$ cat config.mk
export PLATFORM = ihp-sg13g2
export DESIGN_NAME = alu_bus_sequencer
export DESIGN_NICKNAME = d
export VERILOG_FILES = /design/src/rtl/alu_pkg.sv /design/src/rtl/alu_bus_sequencer.sv
export SDC_FILE = /design/constraint.sdc
export NUM_CORES = 1
export LEC_CHECK = 0
export BUFFER_PORTS_ARGS = -buffer_cell sg13g2_buf_2
export CELL_PAD_IN_SITES_DETAIL_PLACEMENT = 1
export CELL_PAD_IN_SITES_GLOBAL_PLACEMENT = 2
export CORE_MARGIN = 24
export CORE_UTILIZATION = 34
export CTS_CLUSTER_SIZE = 5
export DETAILED_ROUTE_END_ITERATION = 10
export GPL_TIMING_DRIVEN = 0
export PLACE_DENSITY = 0.8
export SKIP_CTS_REPAIR_TIMING = 1
export SLEW_MARGIN = 20
export SYNTH_ARGS = -nofsm -noshare
export SYNTH_HDL_FRONTEND = slang
export SYNTH_SLANG_ARGS = --single-unit
$ cat constraint.sdc
create_clock -name clk -period 1.1 [get_ports clk]
set_input_delay 0.055 -clock clk [delete_from_list [all_inputs] [get_ports clk]]
set_output_delay 0.055 -clock clk [all_outputs]
set_load 0.01 [all_outputs]
$ cat src/rtl/alu_pkg.sv
// Shared op codes, state encoding and op classification for the ALU bus sequencer.
// No logic latency; pure definitions.
// No flow control here.
package alu_pkg;

    localparam int NUM_OPS = 8;

    localparam int OP_ADD = 0;
    localparam int OP_SUB = 1;
    localparam int OP_AND = 2;
    localparam int OP_OR  = 3;
    localparam int OP_XOR = 4;
    localparam int OP_NOT = 5;
    localparam int OP_INC = 6;
    localparam int OP_DEC = 7;

    typedef enum logic [2:0] {
        ST_IDLE,
        ST_LOAD_A,
        ST_LOAD_B,
        ST_EXEC,
        ST_DONE,
        ST_ERR
    } state_t;

    // Binary ops consume two bus words; the rest take only operand A.
    function automatic logic is_binary_op(input int unsigned op);
        return op <= OP_XOR;
    endfunction

endpackage

$ cat src/rtl/alu_bus_sequencer.sv
// Sequences one ALU operation: latch request, read operands off the bus, run the ALU, hold the response.
// Latency: 4 cycles accept-to-resp_valid for binary ops, 3 for unary, 2 for invalid ops; stretched by operand waits.
// Backpressure: resp held in DONE until resp_ready; req_ready low for the whole transaction.
module alu_bus_sequencer
    import alu_pkg::*;
#(
    parameter int WIDTH   = 16,
    parameter int OP_W    = 5,
    parameter int NUM_OPS = alu_pkg::NUM_OPS
) (
    input  logic             clk,
    input  logic             rst_n,
    input  logic             req_valid,
    output logic             req_ready,
    input  logic [OP_W-1:0]  req_op,
    input  logic             req_use_carry,
    input  logic             bus_valid,
    input  logic [WIDTH-1:0] bus_data,
    input  logic             clear_flags,
    output logic [WIDTH-1:0] alu_in_1,
    output logic [WIDTH-1:0] alu_in_2,
    output logic [OP_W-1:0]  alu_select,
    output logic             alu_enable,
    output logic             alu_carry_in,
    input  logic             alu_carry_out,
    input  logic             alu_zero,
    output logic             resp_valid,
    input  logic             resp_ready,
    output logic [WIDTH-1:0] resp_data,
    output logic             resp_err,
    output logic             carry_flag,
    output logic             zero_flag
);

    state_t           state_q;
    state_t           state_d;
    logic [OP_W-1:0]  op_q;
    logic             use_carry_q;
    logic [WIDTH-1:0] op_a_q;
    logic [WIDTH-1:0] op_b_q;
    logic [WIDTH-1:0] resp_data_q;
    logic             resp_err_q;
    logic             carry_q;
    logic             zero_q;

    always_ff @(posedge clk or negedge rst_n) begin
        if (!rst_n) begin
            state_q <= ST_IDLE;
        end else begin
            state_q <= state_d;
        end
    end

    always_comb begin
        state_d = state_q;
        case (state_q)
            ST_IDLE: begin
                if (req_valid) begin
                    state_d = (32'(req_op) < NUM_OPS) ? ST_LOAD_A : ST_ERR;
                end
            end
            ST_LOAD_A: begin
                if (bus_valid) begin
                    state_d = is_binary_op(32'(op_q)) ? ST_LOAD_B : ST_EXEC;
                end
            end
            ST_LOAD_B: begin
                if (bus_valid) begin
                    state_d = ST_EXEC;
                end
            end
            ST_EXEC: state_d = ST_DONE;
            ST_ERR:  state_d = ST_DONE;
            ST_DONE: begin
                if (resp_ready) begin
                    state_d = ST_IDLE;
                end
            end
            default: state_d = ST_IDLE;
        endcase
    end

    // Operand/response datapath; op_b is zeroed on accept so unary ops see B=0.
    always_ff @(posedge clk or negedge rst_n) begin
        if (!rst_n) begin
            op_q        <= '0;
            use_carry_q <= 1'b0;
            op_a_q      <= '0;
            op_b_q      <= '0;
            resp_data_q <= '0;
            resp_err_q  <= 1'b0;
        end else begin
            case (state_q)
                ST_IDLE: begin
                    if (req_valid) begin
                        op_q        <= req_op;
                        use_carry_q <= req_use_carry;
                        op_b_q      <= '0;
                    end
                end
                ST_LOAD_A: begin
                    if (bus_valid) begin
                        op_a_q <= bus_data;
                    end
                end
                ST_LOAD_B: begin
                    if (bus_valid) begin
                        op_b_q <= bus_data;
                    end
                end
                ST_EXEC: begin
                    resp_data_q <= bus_data;
                    resp_err_q  <= 1'b0;
                end
                ST_ERR: begin
                    resp_data_q <= '0;
                    resp_err_q  <= 1'b1;
                end
                default: ;
            endcase
        end
    end

    // clear_flags takes priority over the EXEC capture.
    always_ff @(posedge clk or negedge rst_n) begin
        if (!rst_n) begin
            carry_q <= 1'b0;
            zero_q  <= 1'b0;
        end else if (clear_flags) begin
            carry_q <= 1'b0;
            zero_q  <= 1'b0;
        end else if (state_q == ST_EXEC) begin
            carry_q <= alu_carry_out;
            zero_q  <= alu_zero;
        end
    end

    assign req_ready    = (state_q == ST_IDLE);
    assign resp_valid   = (state_q == ST_DONE);
    assign alu_enable   = (state_q == ST_EXEC);
    assign alu_carry_in = alu_enable & use_carry_q & carry_q & (op_q == OP_W'(OP_ADD));
    assign alu_select   = op_q;
    assign alu_in_1     = op_a_q;
    assign alu_in_2     = op_b_q;
    assign resp_data    = resp_data_q;
    assign resp_err     = resp_err_q;
    assign carry_flag   = carry_q;
    assign zero_flag    = zero_q;

endmodule
$ cat ihp-sg13g2_excerpts/config.mk
# From ihp-sg13g2/config.mk (excerpt)
# The design's config.mk overrides what is set with ?=.
export DONT_USE_CELLS += \
sg13g2_lgcp_1 \
sg13g2_sighold \
sg13g2_slgcp_1 \
sg13g2_dfrbp_2
export MIN_ROUTING_LAYER    ?= Metal2
export MAX_ROUTING_LAYER    ?= Metal5
$ cat ihp-sg13g2_excerpts/tech.lef
# From ihp-sg13g2/lef/sg13g2_tech.lef (excerpt)
LAYER Metal1
  TYPE ROUTING ;
  DIRECTION HORIZONTAL ;
  PITCH 0.42 ;
  WIDTH 0.16 ;
END Metal1
LAYER Metal2
  TYPE ROUTING ;
  DIRECTION VERTICAL ;
  PITCH 0.48 ;
  WIDTH 0.20 ;
END Metal2
LAYER Metal3
  TYPE ROUTING ;
  DIRECTION HORIZONTAL ;
  PITCH 0.42 ;
  WIDTH 0.20 ;
END Metal3
LAYER Metal4
  TYPE ROUTING ;
  DIRECTION VERTICAL ;
  PITCH 0.48 ;
  WIDTH 0.20 ;
END Metal4
LAYER Metal5
  TYPE ROUTING ;
  DIRECTION HORIZONTAL ;
  PITCH 0.42 ;
  WIDTH 0.20 ;
END Metal5
# From ihp-sg13g2/lef/sg13g2_stdcell.lef (excerpt)
SITE CoreSite
  CLASS CORE ;
  SIZE 0.48 BY 3.78 ;
END CoreSite
$ cat ihp-sg13g2_excerpts/setRC.tcl
# From ihp-sg13g2/setRC.tcl (excerpt)
# kohm/um and pF/um, for estimates until the routed wires are extracted.
set_layer_rc -layer Metal2 -resistance 2.53519E-03 -capacitance 1.69121E-04
set_layer_rc -layer Metal3 -resistance 1.54329E-03 -capacitance 1.82832E-04
set_layer_rc -layer Metal4 -resistance 6.31424E-04 -capacitance 1.66454E-04
set_layer_rc -layer Metal5 -resistance 6.84051E-04 -capacitance 8.57431E-05
set_wire_rc -signal -resistance 2.07259E-03 -capacitance 1.73072E-04
set_wire_rc -clock -resistance 2.48603E-03 -capacitance 1.44812E-04
$ cat ihp-sg13g2_excerpts/cells.lib
/* Parts of the Liberty data used for synthesis and timing (excerpt, values as in the source). It
   holds, for a selection of cell families, the type with the most instances after synthesis of run
   1. Some cells of the worst setup path after layout of run 1 are included. Delay tables are given
   for some arcs of that path, cut to the rows and columns near its slews and loads. Other cells,
   attributes and tables are omitted. */
/* ihp-sg13g2/lib/sg13g2_stdcell_typ_1p20V_25C.lib */
library (sg13g2_stdcell_typ_1p20V_25C) {
  delay_model : table_lookup;
  capacitive_load_unit (1,pf);
  leakage_power_unit : "1pW";
  time_unit : "1ns";
  voltage_unit : "1V";
  nom_temperature : 25;
  nom_voltage : 1.2;
  operating_conditions (sg13g2_stdcell_typ_1p20V_25C) {
    process : 1;
    temperature : 25;
    voltage : 1.2;
  }
  lu_table_template (TIMING_DELAY_7x7ds1) {
    variable_1 : input_net_transition;
    variable_2 : total_output_net_capacitance;
  }
  cell (sg13g2_and2_2) {
    area : 10.8864;
    pin (X) {
      direction : "output";
      function : "(A*B)";
      max_capacitance : 0.6;
      timing () {
        related_pin : "A";
        timing_sense : positive_unate;
        timing_type : combinational;
        cell_rise (TIMING_DELAY_7x7ds1) {
          index_1 ("0.0186, 0.0966");
          index_2 ("0.001, 0.0468");
          values ( \
            "0.0820807, 0.159907", \
            "0.118442, 0.19711" \
          );
        }
      }
    }
    pin (A) {
      direction : "input";
      capacitance : 0.00253864;
      rise_capacitance : 0.00254264;
      fall_capacitance : 0.00253463;
    }
    pin (B) {
      direction : "input";
      capacitance : 0.00255322;
      rise_capacitance : 0.00261141;
      fall_capacitance : 0.00249503;
    }
  }
  cell (sg13g2_buf_16) {
    area : 45.36;
    pin (X) {
      direction : "output";
      function : "A";
      max_capacitance : 4.8;
      timing () {
        related_pin : "A";
        timing_sense : positive_unate;
        timing_type : combinational;
        cell_rise (TIMING_DELAY_7x7ds1) {
          index_1 ("0.0186, 0.0966");
          index_2 ("0.001, 0.3744");
          values ( \
            "0.0559696, 0.129942", \
            "0.09361, 0.168776" \
          );
        }
      }
    }
    pin (A) {
      direction : "input";
      capacitance : 0.0170499;
      rise_capacitance : 0.0173358;
      fall_capacitance : 0.016764;
    }
  }
  cell (sg13g2_buf_2) {
    area : 9.072;
    pin (X) {
      direction : "output";
      function : "A";
      max_capacitance : 0.6;
      timing () {
        related_pin : "A";
        timing_sense : positive_unate;
        timing_type : combinational;
        cell_rise (TIMING_DELAY_7x7ds1) {
          index_1 ("0.0186, 0.0966");
          index_2 ("0.001, 0.0468");
          values ( \
            "0.0560683, 0.126202", \
            "0.0935084, 0.164723" \
          );
        }
      }
    }
    pin (A) {
      direction : "input";
      capacitance : 0.00261926;
      rise_capacitance : 0.002663;
      fall_capacitance : 0.00257552;
    }
  }
  cell (sg13g2_buf_8) {
    area : 23.5872;
    pin (X) {
      direction : "output";
      function : "A";
      max_capacitance : 2.4;
      timing () {
        related_pin : "A";
        timing_sense : positive_unate;
        timing_type : combinational;
        cell_rise (TIMING_DELAY_7x7ds1) {
          index_1 ("0.0186, 0.0966");
          index_2 ("0.001, 0.1872, 0.312");
          values ( \
            "0.0558704, 0.128711, 0.172578", \
            "0.0936785, 0.167695, 0.211413" \
          );
        }
      }
    }
    pin (A) {
      direction : "input";
      capacitance : 0.00856578;
      rise_capacitance : 0.00870885;
      fall_capacitance : 0.00842272;
    }
  }
  cell (sg13g2_dfrbpq_1) {
    area : 48.9888;
    cell_leakage_power : 510.516;
    pin (Q) {
      direction : "output";
      function : "IQ";
      max_capacitance : 0.3;
    }
    pin (CLK) {
      direction : "input";
      capacitance : 0.00276968;
      rise_capacitance : 0.00296935;
      fall_capacitance : 0.00253673;
    }
    pin (D) {
      direction : "input";
      capacitance : 0.00141962;
      rise_capacitance : 0.00140953;
      fall_capacitance : 0.00142972;
    }
    pin (RESET_B) {
      direction : "input";
      capacitance : 0.00508666;
      rise_capacitance : 0.00509659;
      fall_capacitance : 0.00507838;
    }
    ff (IQ,IQN) {
      clear : "RESET_B'";
      clocked_on : "CLK";
      next_state : "D";
    }
  }
  cell (sg13g2_dfrbpq_2) {
    area : 50.8032;
    pin (Q) {
      direction : "output";
      function : "IQ";
      max_capacitance : 0.6;
      timing () {
        related_pin : "CLK";
        timing_sense : non_unate;
        timing_type : rising_edge;
        cell_rise (TIMING_DELAY_7x7ds1) {
          index_1 ("0.0186, 0.0966");
          index_2 ("0.001, 0.0468, 0.078");
          values ( \
            "0.167479, 0.239245, 0.282804", \
            "0.205028, 0.276785, 0.320311" \
          );
        }
      }
    }
    pin (CLK) {
      direction : "input";
      capacitance : 0.00277906;
      rise_capacitance : 0.00297907;
      fall_capacitance : 0.00254571;
    }
    pin (D) {
      direction : "input";
      capacitance : 0.00142328;
      rise_capacitance : 0.00141333;
      fall_capacitance : 0.00143324;
    }
    pin (RESET_B) {
      direction : "input";
      capacitance : 0.00513072;
      rise_capacitance : 0.00514108;
      fall_capacitance : 0.00512209;
    }
    ff (IQ,IQN) {
      clear : "RESET_B'";
      clocked_on : "CLK";
      next_state : "D";
    }
  }
  cell (sg13g2_inv_1) {
    area : 5.4432;
    cell_leakage_power : 63.0032;
    pin (Y) {
      direction : "output";
      function : "!(A)";
      max_capacitance : 0.3;
    }
    pin (A) {
      direction : "input";
      capacitance : 0.00286745;
      rise_capacitance : 0.0029192;
      fall_capacitance : 0.00281571;
    }
  }
  cell (sg13g2_mux2_1) {
    area : 18.144;
    cell_leakage_power : 246.339;
    pin (X) {
      direction : "output";
      function : "(!S*A0)+(S*A1)";
      max_capacitance : 0.3;
    }
    pin (A0) {
      direction : "input";
      capacitance : 0.00278055;
      rise_capacitance : 0.00282301;
      fall_capacitance : 0.00273808;
    }
    pin (A1) {
      direction : "input";
      capacitance : 0.00288461;
      rise_capacitance : 0.0029269;
      fall_capacitance : 0.00284232;
    }
    pin (S) {
      direction : "input";
      capacitance : 0.00505031;
      rise_capacitance : 0.00509659;
      fall_capacitance : 0.00500403;
    }
  }
  cell (sg13g2_nand2_1) {
    area : 7.2576;
    cell_leakage_power : 81.2456;
    pin (Y) {
      direction : "output";
      function : "!(A*B)";
      max_capacitance : 0.3;
    }
    pin (A) {
      direction : "input";
      capacitance : 0.00288593;
      rise_capacitance : 0.00292764;
      fall_capacitance : 0.00284422;
    }
    pin (B) {
      direction : "input";
      capacitance : 0.00297812;
      rise_capacitance : 0.00309603;
      fall_capacitance : 0.0028602;
    }
  }
  cell (sg13g2_nand3_1) {
    area : 9.072;
    pin (Y) {
      direction : "output";
      function : "!(A*B*C)";
      max_capacitance : 0.3;
      timing () {
        related_pin : "A";
        timing_sense : negative_unate;
        timing_type : combinational;
        cell_fall (TIMING_DELAY_7x7ds1) {
          index_1 ("0.0186, 0.0966");
          index_2 ("0.001, 0.0234");
          values ( \
            "0.0439296, 0.180243", \
            "0.0694206, 0.217081" \
          );
        }
      }
    }
    pin (A) {
      direction : "input";
      capacitance : 0.00287977;
      rise_capacitance : 0.00291574;
      fall_capacitance : 0.0028438;
    }
    pin (B) {
      direction : "input";
      capacitance : 0.00300949;
      rise_capacitance : 0.00311491;
      fall_capacitance : 0.00290407;
    }
    pin (C) {
      direction : "input";
      capacitance : 0.00297917;
      rise_capacitance : 0.00310025;
      fall_capacitance : 0.00285809;
    }
  }
  cell (sg13g2_nor3_2) {
    area : 16.3296;
    pin (Y) {
      direction : "output";
      function : "!(A+B+C)";
      max_capacitance : 0.6;
      timing () {
        related_pin : "B";
        timing_sense : negative_unate;
        timing_type : combinational;
        cell_rise (TIMING_DELAY_7x7ds1) {
          index_1 ("0.0186, 0.0966");
          index_2 ("0.001, 0.0468, 0.078");
          values ( \
            "0.0646975, 0.269395, 0.406645", \
            "0.0892436, 0.298488, 0.43628" \
          );
        }
      }
    }
    pin (A) {
      direction : "input";
      capacitance : 0.00575969;
      rise_capacitance : 0.00569391;
      fall_capacitance : 0.00582547;
    }
    pin (B) {
      direction : "input";
      capacitance : 0.0057518;
      rise_capacitance : 0.00575015;
      fall_capacitance : 0.00575344;
    }
    pin (C) {
      direction : "input";
      capacitance : 0.00557185;
      rise_capacitance : 0.00574315;
      fall_capacitance : 0.00540054;
    }
  }
  cell (sg13g2_o21ai_1) {
    area : 9.072;
    cell_leakage_power : 126.64;
    pin (Y) {
      direction : "output";
      function : "!((A1+A2)*B1)";
      max_capacitance : 0.3;
    }
    pin (A1) {
      direction : "input";
      capacitance : 0.00337155;
      rise_capacitance : 0.00346418;
      fall_capacitance : 0.00327892;
    }
    pin (A2) {
      direction : "input";
      capacitance : 0.0033406;
      rise_capacitance : 0.00352754;
      fall_capacitance : 0.00315366;
    }
    pin (B1) {
      direction : "input";
      capacitance : 0.00320963;
      rise_capacitance : 0.00329962;
      fall_capacitance : 0.00311964;
    }
  }
}
[Use of the excerpt's cells after synthesis of run 1]
Cells by type
  dfrbpq_1: number 60, total area 2939.3 um^2
  inv_1: number 33, total area 179.6 um^2
  o21ai_1: number 20, total area 181.4 um^2
  nand2_1: number 20, total area 145.2 um^2
  mux2_1: number 16, total area 290.3 um^2
  buf_8: number 8, total area 188.7 um^2
  nor3_2: number 2, total area 32.7 um^2
  buf_2: number 2, total area 18.1 um^2
  nand3_1: number 1, total area 9.1 um^2
  types not in the excerpt (15): number 56, total area 636.2 um^2
  all cells: number 218, total area 4620.7 um^2

[Cell delays on the worst setup path of the routed design of run 1]
Loads are pin plus wire capacitance. Wire resistance can move a delay away from a plain table lookup.
Start of the path
  kind: reg-to-output
  clock arrival at the launching flip-flop: 0.3266 ns
Arcs
  dfrbpq_2: arc CLK to Q, edges rise to rise, wire delay to the input 0.0000 ns, input slew 0.0313 ns, output load 0.0194 pF, arc delay 0.2023 ns
  nor2b_2: arc B_N to Y, edges rise to rise, wire delay to the input 0.0002 ns, input slew 0.0516 ns, output load 0.0096 pF, arc delay 0.1202 ns
  and2_2: arc A to X, edges rise to rise, wire delay to the input 0.0001 ns, input slew 0.0657 ns, output load 0.0214 pF, arc delay 0.1387 ns
  buf_8: arc A to X, edges rise to rise, wire delay to the input 0.0003 ns, input slew 0.0600 ns, output load 0.0244 pF, arc delay 0.0851 ns
  buf_16: arc A to X, edges rise to rise, wire delay to the input 0.0004 ns, input slew 0.0270 ns, output load 0.0164 pF, arc delay 0.0630 ns
  nand3_1: arc A to Y, edges rise to fall, wire delay to the input 0.0003 ns, input slew 0.0185 ns, output load 0.0068 pF, arc delay 0.0789 ns
  nor3_2: arc B to Y, edges fall to rise, wire delay to the input 0.0001 ns, input slew 0.0835 ns, output load 0.0043 pF, arc delay 0.1000 ns
  buf_2: arc A to X, edges rise to rise, wire delay to the input 0.0000 ns, input slew 0.0687 ns, output load 0.0160 pF, arc delay 0.1031 ns
End of the path
  data arrival time: 1.2196 ns
  data required time: 1.0450 ns
  path slack: -0.1746 ns

==> results of run 1 <==
-- power groups by stage --
stage / logic, uW / registers (uW) / clock network, uW
2_1_floorplan: 1270 / 4820 / 0
3_3_place_gp: 2570 / 4680 / 0
3_5_place_dp: 2660 / 4710 / 0
4_1_cts: 2670 / 4690 / 1780
5_1_grt: 3430 / 4770 / 1880
6_report: 3110 / 4690 / 1750
-- logic make-up after synthesis --
kind of cell / count (synthesis) / share of synthesized area, %
flops: 60 / 63.6
simple gates: 47 / 9.11
compound gates: 45 / 9.73
buf+inv: 43 / 8.36
mux: 22 / 8.87
xor+xnor: 1 / 0.314
-- flip-flops by register name, indices dropped and copies added (netlist names) --
name,cells
resp_err,1
state_q,3
use_carry_q,1
zero_flag,1
alu_select,5
carry_flag,1
resp_data,16
alu_in_2,16
alu_in_1,16
-- stage by stage --
| stage | hold slack [ns] | power, uW | std cells |
|---|---|---|---|
| finish | 0.0493 | 9540 | 398 |
| global route | 0.0352 | 10100 | 398 |
| CTS | -0.166 | 9140 | 346 |
| detailed placement | 0.185 | 7370 | 325 |
| global placement | 0.178 | 7240 | 307 |
| floorplan | 0.108 | 6100 | 218 |
-- routing by layer --
layer   track usage [%]  vias to the layer above
Metal5                0                        -
Metal4                0                        0
Metal3             9.97                        4
Metal2             13.6                      972
Metal1                -                     1138
-- final cells by class --
type / count / share of cell area (%)
sequential: 60 / 43.4
timing repair buffer: 160 / 25.4
multi-input combinational: 115 / 19.1
clock buffer: 17 / 5.78
buffer: 9 / 3.24
inverter: 33 / 2.65
clock inverter: 4 / 0.321
-- synthesized netlist by cell type (all sizes together) (2+ instances only) --
| master | instances |
|---|---|
| a21oi | 6 |
| a22oi | 16 |
| dfrbpq | 60 |
| mux2 | 22 |
| a21o | 2 |
| o21ai | 20 |
| buf | 10 |
| nand2 | 23 |
| nor3 | 4 |
| nand2b | 5 |
| nor2 | 5 |
| nor2b | 5 |
| and3 | 2 |
| inv | 33 |
-- worst max-delay path, delay by kind of cell, from the launching register on --
family                 cells  cell delay (ns)
DFF                        1             0.20
buffers and inverters      3             0.25
and+or+nand+nor            4             0.44
-- path summary, 6_finish.rpt --
check	startpoint	end	slack, ns	cells past startpoint
hold / removal	req_valid	alu_select[4]$_DFFE_PN0P_	0.05	3
setup / recovery	state_q[0]$_DFFE_PN0P_	alu_carry_in	-0.17	7
hold reg to reg	alu_in_2[13]$_DFFE_PN0P_	alu_in_2[13]$_DFFE_PN0P_	0.30	2
max in group asynchronous	rst_n	alu_in_1[10]$_DFFE_PN0P_	0.29	5
min in group asynchronous	rst_n	resp_data[8]$_DFFE_PN0P_	0.23	3
setup reg to reg	state_q[1]$_DFFE_PN0P_	alu_in_2[15]$_DFFE_PN0P_	0.01	8
==> metrics.cfg, run 1 <==
[route]
vias = 2114
metal4WireLength_um = 25
dr.pass1.iters = 6
wl_metal2_mm = 6.40
drc = 0
viasPerCell = 5.31
wl_mm = 12.0
drt_iter0_markers = 51
dr.max_layer_used = Metal4
wl_metal3_mm = 5.56
antenna_left = 0
wl_per_cell_um = 30.1

[sta]
hold_viol_final = 0
rsz0062_at_grt = yes
slew_viol_final = 0
skew_ns = 0.00306
relSlewSlack_pct = 90.4
worstMarginPinSlew_ns = 0.240
min_period_ns = 1.27
finalCritPeriodShare_pct = 116
setup_ws_ns = -0.175
finalSetupViolations = 2
tns_ns = -0.308
fmax_mhz = 785
drv_fanout = 1

[clock_network]
clock_latency_ns = 0.33
htree_levels = 4
cts-root-buf = buf_4
clock_path_buffers = 2
clk_pin_slew_ns = 0.03
numCtsBuffers = 17
cts_tree = built
clock_sink_count = 60

[power_and_ir_drop]
p_int_uw = 7160
leakagePower_uw = 0.420
p_clk_share_pct = 18.3
ir_drop_uv = 17300
p_per_area_nw_per_um2 = 1410
p_comb_share_pct = 32.6
seq_power_share_pct = 49.1
switching_share_pct = 25.0
switching_power_uw = 2380

[floorplan]
taps = 0
die_x_um = 165
die-area_um2 = 27100
initial_core_util_pct = 35.1
io_pins = 90
core_um2 = 13200
die_y_um = 165
rows = 30

[global_route]
grt_max_degree = 17
grt-ovfl-total = 0
grt_pass1_vias = 2271
grt_pass1_wl_mm = 16.5
globalRouteTotalUtil_pct = 5.80
antenna_found_initial = 0

[synth]
synth-seq-cells = 60
synthFlopType = dfrbpq_1
ys_types = 24
netlist_area_um2 = 4620
synthCells = 218
synth_top_area_cell = dfrbpq_1
yosysWarnings = 1
synth_area_leaders = dfrbpq_1, mux2_1, buf_8
syn_nets = 248
syn_area_per_cell_um2 = 21.2
synth-seq-area-share_pct = 63.6
synth_top_cell_area_share_pct = 63.6

[layout]
final_util_pct = 51.5
multiInputGateArea_um2 = 1300
fill_cells = 860
most-common-layout-cells = buf_2, dfrbpq_1, inv_1
drive_above_1_share_pct = 35.9
final_nets = 426
area.growth.synth_to_final_pct = 46.7
mostFrequentLayoutCell = buf_2
ff_latch_area_um2 = 2940
n_antenna_cell = 0
design_area_um2 = 6780

[setup_path]
cp_max_fo = 4
setup.worst_path.class = reg2out
cpPeakStageDelay_ns = 0.20
end_kind = primary output
cp.required_ns = 1.04
crit_arrival_ns = 1.22
cp_slowest_cell = dfrbpq_2
cp-start-kind = register
worstPathCellList = nor2b_2 > and2_2 > buf_8 > buf_16 > nand3_1 > nor3_2 > buf_2

[place]
place_ws_ns = -0.329
dp_hpwl_mm = 8.75
place_congestion = 0.519
dpl_cell_area_um2 = 5560
port_buffers = 89

[run]
maxCapViolCount = 0

[outcome]
violations = max-fanout violations, negative setup slack
status = finished, violations left

[hold_path]
hold_path_class = in2reg

Power figures use the tool's default switching activity.
==> inputs of run 2 (changes only) <==
- CELL_PAD_IN_SITES_DETAIL_PLACEMENT: 1 -> 2
==> metrics.cfg, run 2 (same netlist as run 1, synthesis figures left out) <==
[outcome]
status = finished, violations left
violations = max-fanout violations, negative setup slack

[floorplan]
die_y_um = 165
die_x_um = 165
initial_core_util_pct = 35.1
core_um2 = 13200
io_pins = 90
die-area_um2 = 27100
rows = 30
taps = 0

[layout]
most-common-layout-cells = buf_2, dfrbpq_1, inv_1
drive_above_1_share_pct = 37.0
fill_cells = 793
final_nets = 423
design_area_um2 = 6850
n_antenna_cell = 0
mostFrequentLayoutCell = buf_2
area.growth.synth_to_final_pct = 48.3
stdcell_count = 395
final_util_pct = 52.0

[setup_path]
cp-start-kind = register
cp_max_fo = 3
cp.required_ns = 1.04
critical_path.top_delay_family = simple AND/OR/NAND/NOR gates
crit_arrival_ns = 1.24
path_depth = 7
cp_slowest_cell = dfrbpq_2
cpPeakStageDelay_ns = 0.19
path_buf_inv = 3
critPathLaunch = state_q[0]$_DFFE_PN0P_
setup.worst_path.class = reg2out
end_kind = primary output
reg2reg_from = state_q[1]$_DFFE_PN0P_
ff2ff_path_depth = 8
worstPathCellList = nor2b_2 > and2_2 > buf_8 > buf_16 > nand3_1 > nor3_2 > buf_2

[clock_network]
htree_levels = 4
clock_latency_ns = 0.33
clock_sink_count = 60
cts_tree = built
clk_pin_slew_ns = 0.03
clock_path_buffers = 2
numCtsBuffers = 17
cts-root-buf = buf_4

[sta]
min_period_ns = 1.30
setup_ws_ns = -0.195
fmax_mhz = 772
tns_ns = -0.253
rsz0062_at_grt = yes
timing.hold.ws_ns = 0.0536
slew_viol_final = 0
drv_fanout = 1
relSlewSlack_pct = 90.4
hold_viol_final = 0
worstMarginPinSlew_ns = 0.240
finalCritPeriodShare_pct = 118
skew_ns = 0.00440
finalSetupViolations = 2

[route]
viasPerCell = 5.29
wl_per_cell_um = 31.6
drt_iter0_markers = 74
wl_mm = 12.5
antenna_left = 0
vias = 2088
dr.pass1.iters = 4
drc = 0

[power_and_ir_drop]
p_per_area_nw_per_um2 = 1420
ir_drop_uv = 11700
leakagePower_uw = 0.449

[place]
dp_hpwl_mm = 9.21
dp.cells = 325
port_buffers = 89
dpl_cell_area_um2 = 5560
place_congestion = 0.519

[global_route]
grt_pass1_wl_mm = 17.4
grt-ovfl-total = 0
globalRouteTotalUtil_pct = 6.12
antenna_found_initial = 0
grt_pass1_vias = 2286
grt_max_degree = 17

[hold_path]
hold_depth = 4
hp-start = bus_valid
hold_path_class = in2reg

[run]
maxCapViolCount = 0

[run 2: worst paths after layout]
kind                                             to  slack [ns]
max reg2reg                alu_in_2[13]$_DFFE_PN0P_        0.01
min reg2reg                alu_in_2[11]$_DFFE_PN0P_        0.30
min in group asynchronous  resp_data[8]$_DFFE_PN0P_        0.19
min                          state_q[1]$_DFFE_PN0P_        0.05
max                                    alu_carry_in       -0.20
max in group asynchronous   alu_in_2[6]$_DFFE_PN0P_        0.32
[run 2: tightest hold or removal path: stages]
cell and delay, ns:
buf_2 0.08, nor2b_2 0.10, a21oi_1 0.08, nor2_1 0.04
[run 2: per-layer routing]
layer | part of all wire [%] | track usage [%] | wire length [um] | vias up
Metal3 | 43 | 9.73 | 5420 | 2
Metal5 | 0 | 0 | 0 | -
Metal4 | 0.18 | 0 | 22 | 0
Metal1 | - | - | - | 1128
Metal2 | 56 | 15.4 | 7050 | 958
[run 2: layout make-up]
cell class                      count  area (um^2)  area share, %
Sequential cell                    60         2940           43.0
Buffer                              7          142           2.07
Timing Repair Buffer              159         1870           27.3
Clock buffer                       17          392           5.72
Multi-Input combinational cell    115         1300           19.0
Inverter                           33          180           2.62
Clock inverter                      4         21.8          0.318
[run 2: report_power, final]
group | internal (uW) | switching (uW) | total (uW)
combinational | 1840 | 1470 | 3310
sequential | 4320 | 352 | 4670
clock | 1100 | 617 | 1720
total | 7260 | 2440 | 9700
[run 2: stage by stage]
step	power, uW	setup WS, ns
CTS	9170	-0.567
detailed placement	7410	-0.329
global route	10200	-0.278
finish	9700	-0.195
global placement	7240	0.0259
floorplan	6100	0.218
